$ cat config.mk
export PLATFORM = ihp-sg13g2
export DESIGN_NAME = pipe_controller
export DESIGN_NICKNAME = d
export VERILOG_FILES = /design/src/rtl/pipe_controller.sv
export SDC_FILE = /design/constraint.sdc
export NUM_CORES = 1
export LEC_CHECK = 0
export ABC_CLOCK_PERIOD_IN_PS = 3600
export BUFFER_PORTS_ARGS = -buffer_cell sg13g2_buf_2
export CAP_MARGIN = 20
export CORE_UTILIZATION = 60
export CTS_CLUSTER_SIZE = 6
export DETAILED_ROUTE_END_ITERATION = 7
export PLACE_DENSITY_LB_ADDON = 0.3
export SLEW_MARGIN = 20
export SYNTH_ARGS = -nofsm -noshare
export SYNTH_HDL_FRONTEND = slang
export SYNTH_SLANG_ARGS = --single-unit
$ cat constraint.sdc
create_clock -name Clk -period 3.6 [get_ports Clk]
set_input_delay 0.54 -clock Clk [delete_from_list [all_inputs] [get_ports Clk]]
set_output_delay 0.54 -clock Clk [all_outputs]
set_load 0.02 [all_outputs]
$ cat src/rtl/pipe_controller.sv
// pipe_controller
// Scrolls the single on-screen pipe left once per video frame, respawns it at
// the right edge with an LFSR-derived gap height, and pulses pipe_passed when
// the pipe's trailing edge crosses the bird column.
// Optional build macro: PIPE_LFSR_FREERUN_EN (LFSR advances every Clk cycle).
module pipe_controller #(
    parameter int START_X = 640,
    parameter int Y_INIT  = 120,
    parameter int Y_MIN   = 40,
    parameter int SPEED   = 2,
    parameter int PIPE_W  = 90,
    parameter int BIRD_X  = 160
) (
    input  logic       Clk,
    input  logic       Reset,
    input  logic       frame_clk,
    input  logic       run,
    input  logic       freeze,
    output logic [9:0] PipePositionX,
    output logic [9:0] PipePositionY,
    output logic       pipe_passed
);

    typedef enum logic [1:0] {
        IDLE   = 2'd0,
        SCROLL = 2'd1,
        HOLD   = 2'd2
    } state_t;

    localparam logic [9:0]  START_X_V = 10'(START_X);
    localparam logic [9:0]  Y_INIT_V  = 10'(Y_INIT);
    localparam logic [9:0]  Y_MIN_V   = 10'(Y_MIN);
    localparam logic [9:0]  SPEED_V   = 10'(SPEED);
    localparam logic [10:0] PIPE_W_V  = 11'(PIPE_W);
    localparam logic [10:0] BIRD_X_V  = 11'(BIRD_X);
    localparam logic [7:0]  LFSR_SEED = 8'hA5;

    state_t      state;
    logic        sync1, sync2, sync_prev;
    logic        tick;
    logic [7:0]  lfsr;
    logic [7:0]  lfsr_next;
    logic        respawn;
    logic [9:0]  x_next;
    logic [10:0] old_edge;
    logic [10:0] new_edge;
    logic        crossing;
    logic        respawn_step;

    // Two-stage synchronizer plus edge register for the asynchronous frame clock
    always_ff @(posedge Clk) begin
        // NOTE: all three flops reset to 1 so a frame_clk already high at
        // reset release looks like "no edge" rather than a spurious tick.
        if (Reset) begin
            sync1     <= 1'b1;
            sync2     <= 1'b1;
            sync_prev <= 1'b1;
        end else begin
            sync1     <= frame_clk;
            sync2     <= sync1;
            sync_prev <= sync2;
        end
    end

    assign tick = sync2 & ~sync_prev;

    // Position arithmetic: respawn test uses the pre-subtract X so X never wraps
    always_comb begin
        lfsr_next = {lfsr[6:0], lfsr[7] ^ lfsr[5] ^ lfsr[4] ^ lfsr[3]};
        respawn   = (PipePositionX < SPEED_V);
        x_next    = PipePositionX - SPEED_V;
        old_edge  = {1'b0, PipePositionX} + PIPE_W_V;
        new_edge  = {1'b0, x_next} + PIPE_W_V;
        crossing  = (old_edge >= BIRD_X_V) && (new_edge < BIRD_X_V);
        respawn_step = (state == SCROLL) && run && !freeze && tick && respawn;
    end

`ifdef PIPE_LFSR_FREERUN_EN
    // Free-running LFSR: respawn height depends on player timing
    always_ff @(posedge Clk) begin
        if (Reset) begin
            lfsr <= LFSR_SEED;
        end else begin
            lfsr <= lfsr_next;
        end
    end
`else
    // LFSR advances only on respawn, giving a deterministic height sequence
    always_ff @(posedge Clk) begin
        if (Reset) begin
            lfsr <= LFSR_SEED;
        end else if (respawn_step) begin
            lfsr <= lfsr_next;
        end
    end
`endif

    // Control FSM with registered positions and score pulse
    always_ff @(posedge Clk) begin
        // NOTE: sequential state uses non-blocking assignments so every
        // register in this block sees the pre-edge values of the others.
        if (Reset) begin
            state         <= IDLE;
            PipePositionX <= START_X_V;
            PipePositionY <= Y_INIT_V;
            pipe_passed   <= 1'b0;
        end else begin
            pipe_passed <= 1'b0;
            case (state)
                IDLE: begin
                    PipePositionX <= START_X_V;
                    PipePositionY <= Y_INIT_V;
                    if (run) begin
                        state <= SCROLL;
                    end
                end
                SCROLL: begin
                    if (!run) begin
                        state         <= IDLE;
                        PipePositionX <= START_X_V;
                        PipePositionY <= Y_INIT_V;
                    end else if (freeze) begin
                        state <= HOLD;
                    end else if (tick) begin
                        if (respawn) begin
                            PipePositionX <= START_X_V;
                            PipePositionY <= Y_MIN_V + {2'b00, lfsr};
                        end else begin
                            PipePositionX <= x_next;
                            pipe_passed   <= crossing;
                        end
                    end
                end
                HOLD: begin
                    if (!run) begin
                        state         <= IDLE;
                        PipePositionX <= START_X_V;
                        PipePositionY <= Y_INIT_V;
                    end
                end
                default: begin
                    state <= IDLE;
                end
            endcase
        end
    end

endmodule

==> metrics, run 1 <==
status=finished clean; Gate Count Post-Synth=172; post-DR wirelength/cell=20.60 um; Root Driver=buf_2; WS Path Type=reg2reg; Clock Tree Buf Depth=2; Routed Antenna Nets=0; wire length of the first global-routing pass=8.330 mm; TAP cells=0; max_cap viols=0; fillers=195; Mapped Area=2887 um^2; Peak Freq=0.5585 GHz; post-route DRC violation count=0; CP Max Fanout=8; Die Y=104.4 um; final setup fails=0; Hold Worst Slack=0.2983 ns; IR drop worst, VDD=0.001176 V; fraction of layout cells with a size suffix above 1=0.1453; Initial Utilization=0.6545; Clk Latency, worst-skew pair=0.24 ns; Hold Crit Class=reg2reg; Initial DRC Count=73; core box area=4411 um^2; row count=17; Multi-input gate area=1205 um^2; total power=633.5 uW; syn avg cell area=16.78 um^2; worst slew pin tran=0.4392 ns; area delta synth->final=17.54%; max-slew violations=0; post-layout net count=241; Placed Cells=225; router iterations before antenna repair=4; PwrDens=186.7 nW/um^2; Seq/Total Area, Yosys=0.5431; final worst path period share=0.4974; CTS tree=done; vias in the first global route=1402; CP Capture Type=register; Final Hold Fails=0; startpoint types=register; Yosys warnings=1; setup_tns=0 ns; relative slew slack=0.8248; GP Congestion=0.4733; Total GRT Usage=0.07022; CTS-repair resized insts=0; clk sink count=32; Ports=26; largest net degree at the start of global routing=9; RSZ-0062 raised after global routing=no; Leak=0.08018 uW; die area=10890 um^2; hpwl dp=3.889 mm; commonest non-fill, non-tap cells in the layout=32 x dfrbpq_1, 32 x tiehi, 32 x buf_2, 16 x nor2_1, 15 x o21ai_1; Final Skew=0.008031 ns; Die X=104.4 um; max-fanout violation count=0; CP arrival=1.89 ns; Core Util, Final=0.7692; Period minus WS final=1.791 ns; clock slew at reported path FFs=0.05 ns; port bufs=23; register area=1568 um^2; total grt overflow=0; Num CTS Buffers=9; vias=1332; Seq cells post-synth=32; CTS Hold Buffers Added=0; number of antenna diodes=0; post-synthesis cell type count=27; Setup Fix Bufs, Post-CTS=0; Post-Route WL=4.820 mm; number of H-tree levels=3; final std cells w/o fill=234; Data required, critical path=3.70 ns; DR vias/cell=5.692; antenna violations before repair=0
## cells by family (layout without fill, tap and decap cells)
group                     count (synthesis)  in the layout  share of synthesized area
other                                     2             34                   0.005028
muxes                                     4              4                    0.02514
buffers and inverters                    15             45                    0.03457
xor gates and xnor gates                  8              8                    0.04023
AOI/OAI and AO/OA                        32             32                     0.1075
and+or+nand+nor                          79             79                     0.2445
DFF                                      32             32                     0.5431
## metrics by stage
stage	area (um^2)	setup slack (ns)
floorplan	3119	2.072
global placement	3311	1.880
detailed placement	3311	1.785
CTS	3393	1.837
global route	3393	1.657
finish	3393	1.810
## Yosys cell counts (all sizes together)
library cell | instances | area, um^2
dfrbpq | 32 | 1568
nor2 | 16 | 116.1
o21ai | 15 | 136.1
a21oi | 12 | 108.9
nand2 | 12 | 87.09
nand2b | 10 | 90.72
buf | 9 | 67.13
nand3 | 9 | 81.65
and2 | 7 | 63.50
inv | 6 | 32.66
nor3 | 6 | 54.43
or2 | 5 | 47.17
xnor2 | 5 | 72.58
a21o | 4 | 50.80
mux2 | 4 | 72.58
nand4 | 4 | 43.55
and3 | 3 | 38.10
nor2b | 3 | 27.22
nor4 | 3 | 43.55
xor2 | 3 | 43.55
a221oi | 1 | 14.52
nand3b | 1 | 12.70
tiehi | 1 | 7.258
tielo | 1 | 7.258
## final timing paths
path / from / end / slack [ns] / cells after the start
setup / recovery: PipePositionX[1]$_SDFFE_PP0P_ / PipePositionY[0]$_SDFFE_PP0P_ / 1.81 / 6
hold / removal: PipePositionY[1]$_SDFFE_PP0P_ / PipePositionY[1]$_SDFFE_PP0P_ / 0.30 / 2
setup reg to reg: PipePositionX[1]$_SDFFE_PP0P_ / PipePositionY[0]$_SDFFE_PP0P_ / 1.81 / 6
hold reg to reg: PipePositionY[1]$_SDFFE_PP0P_ / PipePositionY[1]$_SDFFE_PP0P_ / 0.30 / 2
## registers in the layout (all words and copies together) (netlist names)
| signal | count |
|---|---|
| state | 2 |
| PipePositionX | 9 |
| PipePositionY | 9 |
| sync_prev | 1 |
| sync1 | 1 |
| lfsr | 8 |
| pipe_passed | 1 |
| sync2 | 1 |
## critical path, cell delays in order, from the launching register on
cell,delay [ns]
dfrbpq_1,0.24
nor4_2,0.31
nand3_1,0.20
a221oi_1,0.43
buf_1,0.26
nand3_1,0.14
o21ai_1,0.08
## routing by layer
metal   routed length, um  track usage  vias to the layer above  share of wire
Metal1                  -            -                      696              -
Metal2               2552       0.1865                      583           0.53
Metal3               2074       0.1049                       53           0.43
Metal4                194            0                        0          0.040
Metal5                  0            0                        -              0
## power breakdown
group	switching [uW]	internal [uW]
sequential	4.60	468
combinational	27.3	14.2
clock	70.9	48.7
total	103	531
## final cells by class
class / instances / share of cell area
flip-flops and latches: 32 / 0.4620
multi-input cells: 123 / 0.3551
repair buffers: 30 / 0.07647
tie cells: 34 / 0.07273
clock buffers: 9 / 0.02406
inverters: 6 / 0.009626
Power figures use the tool's default switching activity.
==> run 2: changes to the inputs <==
ABC_AREA = 1   (was unset)
ABC_CLOCK_PERIOD_IN_PS = 1800   (was 3600)
CORE_UTILIZATION = 56   (was 60)
clock period = 1.8 ns   (was 3.6 ns; I/O delays follow)
==> run 2 against run 1 <==
- design area rose by 4.3%
- hold slack lost 0.077 ns
- sequential share of layout area shrank 1.9 points
==> metrics, run 2 <==
Setup Fix Bufs, Post-CTS=0; CTS Hold Buffers Added=0; RSZ-0062 raised after global routing=no; Largest regs=PipePositionX (9), PipePositionY (9), lfsr (8); Total GRT Usage=0.05830; Yosys warnings=1; largest net degree at the start of global routing=9; syn avg cell area=15.29 um^2; PwrDens=401.5 nW/um^2; final instance area=3538 um^2; DP Area=3407 um^2; Psw=239.2 uW; Gate power share=0.085; Post-Route WL=4.466 mm; FF-to-FF setup slack=0.48 ns; commonest non-fill, non-tap cell in the layout=nand2_1; Peak Freq=0.7583 GHz; Switching Fraction=0.1684; worst slew pin tran=0.2086 ns; WL Metal4=68 um; Seq cells post-synth=32; Num CTS Buffers=9; top post-synthesis cells by count=35 x nand2_1, 32 x dfrbpq_1, 19 x nand3_1; antenna violations before repair=0; Worst path max stage delay=0.21 ns; relative slew slack=0.9168; post-DR wirelength/cell=17.18 um; setup_tns=0 ns; startpoint types=register; Metal2 wire length=2.412 mm; core box area=5240 um^2; CP Capture Type=register; Final Hold Fails=0; CP Cell Sequence=nor2_2 > nand2b_2 > nor2_2 > nand3_1 > nor2_2 > buf_1 > a21oi_1 > o21ai_1; max-slew violations=0; register area=1568 um^2; max-fanout violation count=0; Seq/Total Area, Yosys=0.5205; fraction of layout cells with a size suffix above 1=0.1769; Root Driver=buf_4; most used cell, CP=nor2_2; Gate Count Post-Synth=197; post-layout net count=267; Period minus WS final=1.319 ns; clk sink count=32; Worst path slowest cell=dfrbpq_1; GP Congestion=0.4620; total grt overflow=0; status=finished clean; clock power share=0.235; max_cap viols=0; commonest register cell after synthesis=dfrbpq_1; Synth area leaders=dfrbpq_1 52%, nand2_1 8.4%, nand3_1 5.7%; Initial Utilization=0.5748; Final Skew=0.004137 ns; final setup fails=0; router iterations before antenna repair=4; vias in the first global route=1408; fillers=273; DR vias/cell=5.035; TAP cells=0; Clk Latency, worst-skew pair=0.22 ns; Data required, critical path=1.89 ns; CP arrival=1.40 ns; die area=11740 um^2; number of antenna diodes=0; Leak=0.1201 uW; vias=1309; CTS tree=done; number of H-tree levels=3; Sequential Power Share=0.681; Ports=26; Hold Crit Class=in2reg; Die X=108.3 um; IR drop worst, VDD=0.003689 V; clock slew at reported path FFs=0.03 ns; Multi-input gate area=1239 um^2; post-synthesis cell type count=27; wire length of the first global-routing pass=7.840 mm; area delta synth->final=17.47%; final worst path period share=0.7326; WS Path Type=reg2reg; CP Max Fanout=8; commonest non-fill, non-tap cells in the layout=35 x nand2_1, 32 x dfrbpq_1, 32 x tiehi, 23 x buf_2, 19 x nand3_1; hpwl dp=3.520 mm; Mapped Area=3012 um^2; Synth top area share=0.5205; Initial DRC Count=55; WL Metal3=1.985 mm; port bufs=23; Routed Antenna Nets=0; Die Y=108.3 um; row count=19; P_int=1181 uW; CTS-repair resized insts=0; Clock Tree Buf Depth=2; most frequent cell after synthesis=nand2_1; cell taking the most area after synthesis=dfrbpq_1; post-route DRC violation count=0
[run 2: cell types whose count changed after synthesis, moves of 7 or more]
cell,previous run,this run
o21ai_1,15,7
nand3_1,9,19
nand2_1,12,35
and2_1,7,0
inv_1,6,16
[run 2: cell families (layout without fill, tap and decap cells)]
family          Yosys count  in the layout  synth area share
compound gates           26             26           0.07890
xor+xnor                  5              5           0.02410
buf+inv                  25             56           0.06325
flops                    32             32            0.5205
other cells               2             34          0.004819
simple gates            107            107            0.3084
[run 2: stage by stage]
step           std cells  hold WS, ns  utilization  setup WS [ns]  power, uW
2_1_floorplan        229       0.2526            -         0.6994       1063
3_3_place_gp         251       0.2600       0.6503         0.4777       1093
3_5_place_dp         251       0.2661       0.6503         0.4279       1095
4_1_cts              260       0.2102       0.6752         0.4789       1436
5_1_grt              260       0.2091       0.6752         0.2997       1481
6_report             260       0.2208       0.6752         0.4812       1421
[run 2: critical path: cells and delay by family, from the launching register on]
family	cells	cell delay, ns
AND/OR/NAND/NOR	5	0.65
flip-flops	1	0.21
buffers and inverters	1	0.19
AO/OA/AOI/OAI	2	0.14
[run 2: final timing paths]
kind / startpoint / endpoint / cells after the start
setup / recovery: PipePositionX[1]$_SDFFE_PP0P_ / lfsr[2]$_SDFFE_PP1P_ / 8
hold / removal: frame_clk / sync1$_SDFF_PP1_ / 2
setup reg to reg: PipePositionX[1]$_SDFFE_PP0P_ / lfsr[2]$_SDFFE_PP1P_ / 8
hold reg to reg: sync1$_SDFF_PP1_ / sync2$_SDFF_PP1_ / 1
[run 2: final cells by class]
class | instances | area share
inverters | 16 | 0.02462
flip-flops and latches | 32 | 0.4431
tie cells | 34 | 0.06974
clock buffers | 9 | 0.03692
repair buffers | 31 | 0.07538
multi-input cells | 138 | 0.3503
[run 2: metal layers]
| metal | up-vias | track usage | share of wire |
|---|---|---|---|
| Metal1 | 752 | - | - |
| Metal2 | 540 | 0.1537 | 0.54 |
| Metal3 | 17 | 0.08838 | 0.44 |
| Metal4 | 0 | 0 | 0.015 |
| Metal5 | - | 0 | 0 |
[run 2: power by group through the flow]
stage	clock network, uW	logic, uW	registers, uW
2_1_floorplan	0	77.4	986
3_3_place_gp	0	118	975
3_5_place_dp	0	119	976
4_1_cts	350	120	967
5_1_grt	376	137	968
6_report	334	120	967
==> run 3: changes to the inputs <==
ABC_CLOCK_PERIOD_IN_PS = 1100   (was 1800)
CORE_UTILIZATION = 51   (was 56)
clock period = 1.1 ns   (was 1.8 ns; I/O delays follow)
==> run 3 against run 2 <==
- combinational power is 98% higher
- worst setup slack worse by 0.44 ns
- via count is 9.8% higher
- clock-buffer cell count is 6 higher
- maximum frequency is 25% higher
- critical path depth is 1 higher
- hold slack worse by 0.11 ns
- clock skew is 0.0045 ns higher
- cell count is 12% higher
- highest routed layer unchanged
==> metrics, run 3 (synthesized netlist as in run 2, its figures left out) <==
register area=1573 um^2; most used cell, CP=nand2_2; DP Area=3645 um^2; Core Util, Final=0.7031; final setup fails=0; Initial Utilization=0.5495; die area=12510 um^2; post-DR wirelength/cell=18.12 um; post-place setup slack=-0.04288 ns; final instance area=3854 um^2; Die Y=111.9 um; Peak Freq=0.9443 GHz; Buf+Inv Stages, Crit Path=1; RSZ-0062 raised after global routing=yes; Worst path slowest cell=dfrbpq_2; relative slew slack=0.9106; CP arrival=1.17 ns; CTS tree=done; hpwl dp=4.108 mm; WS Path Type=reg2reg; IR drop worst, VDD=0.003750 V; vias in the first global route=1487; Data required, critical path=1.21 ns; PnR worst setup slack=0.04107 ns; number of H-tree levels=3; Num CTS Buffers=9; Largest regs=PipePositionX (9), PipePositionY (9), lfsr (8); Multi-input gate area=1250 um^2; Total GRT Usage=0.06430; core box area=5481 um^2; fraction of layout cells with a size suffix above 1=0.2103; post-layout net count=291; Initial DRC Count=114; GP Congestion=0.4592; Ports=26; clock slew at reported path FFs=0.04 ns; Clk Latency, worst-skew pair=0.22 ns; global routing's busiest layer=Metal2; router iterations before antenna repair=4; Period minus WS final=1.059 ns; number of antenna diodes=0; area delta synth->final=27.95%; antenna violations before repair=0; commonest non-fill, non-tap cell in the layout=nand2_1; TAP cells=0; Worst path max stage delay=0.19 ns; setup_tns=0 ns; crit-path leading delay family=simple AND/OR/NAND/NOR gates; DR vias/cell=4.955; Leak=0.1200 uW; Metal2 Usage GRT=0.1803; PwrDens=639.4 nW/um^2; status=finished clean; max-slew violations=0; commonest non-fill, non-tap cells in the layout=35 x nand2_1, 32 x tiehi, 29 x dfrbpq_1, 28 x buf_1, 28 x buf_2; Post-Route WL=5.255 mm; post-route DRC violation count=0; max-fanout violation count=0; max_cap viols=0; Routed Antenna Nets=0; Clock Tree Buf Depth=2; Final Hold Fails=0; vias=1437; final worst path period share=0.9627; total grt overflow=0; fillers=286; Metal3 usage=0.08870; largest net degree at the start of global routing=9; Final Skew=0.008636 ns; GR Util Metal4=0; worst slew pin tran=0.2241 ns; Hold Crit Class=in2reg; CP Cell Sequence=nor2_2 > nand2_2 > nor2_2 > nand3_1 > buf_1 > nand2_2 > nand2_2 > nand2_2 > or2_1; port bufs=23; Root Driver=buf_4; CP Max Fanout=6; startpoint types=register; Die X=111.9 um; row count=19; CP Capture Type=register; clk sink count=32; wire length of the first global-routing pass=8.755 mm
-- run 3: changes by cell type in the layout (fill, tap and decap cells not counted), moves of 3 or more --
cell      delta
buf_1       +20
buf_2        +5
buf_8        +4
dfrbpq_1     -3
dfrbpq_2     +3
-- run 3: final timing paths --
check | startpoint | end | slack (ns) | cells after the start
worst max-delay path | PipePositionX[4]$_SDFFE_PP0P_ | PipePositionX[9]$_SDFFE_PP1P_ | 0.04 | 9
worst min-delay path | Reset | PipePositionX[4]$_SDFFE_PP0P_ | 0.11 | 2
worst max register to register | PipePositionX[4]$_SDFFE_PP0P_ | PipePositionX[9]$_SDFFE_PP1P_ | 0.04 | 9
worst min register to register | sync1$_SDFF_PP1_ | sync2$_SDFF_PP1_ | 0.27 | 1
-- run 3: final cells by class --
| cell class | instances | share of cell area |
|---|---|---|
| Timing Repair Buffer | 55 | 0.1356 |
| Sequential cell | 32 | 0.4082 |
| Multi-Input combinational cell | 138 | 0.3244 |
| Tie cell | 34 | 0.06403 |
| Clock buffer | 15 | 0.04520 |
| Inverter | 16 | 0.02260 |
-- run 3: per-stage QoR --
stage,total power [uW],hold slack [ns],cells
after global routing,2573,0.08770,290
after floorplan,1741,0.2526,229
after detailed placement,1825,0.2596,275
final,2464,0.1103,290
after CTS,2480,0.1023,290
after global placement,1821,0.2532,275
-- run 3: layer usage --
metal | up-vias | share of wire | routed length, um
Metal1 | 809 | - | -
Metal2 | 598 | 0.58 | 3030
Metal3 | 30 | 0.40 | 2109
Metal4 | 0 | 0.022 | 114
Metal5 | - | 0 | 0
-- run 3: repair_timing --
| action | CTS | global route |
|---|---|---|
| setup buffers | 0 | 0 |
| resized for setup | 0 | 7 |
| endpoints found under the setup margin | 0 | 25 |
| endpoints found under the hold margin | 0 | 0 |
| hold buffers | 0 | 0 |
-- run 3: where the power goes --
| group | total, uW | switching [uW] | internal, uW |
|---|---|---|---|
| Sequential | 1580 | 12.7 | 1560 |
| Combinational | 238 | 143 | 95.2 |
| Clock | 649 | 289 | 360 |
| Total | 2460 | 444 | 2020 |
-- run 3: worst reg2reg max path, stage by stage (launching register included) --
cell,delay [ns]
dfrbpq_2,0.19
nor2_2,0.07
nand2_2,0.06
nor2_2,0.07
nand3_1,0.13
buf_1,0.11
nand2_2,0.05
nand2_2,0.09
nand2_2,0.08
or2_1,0.10
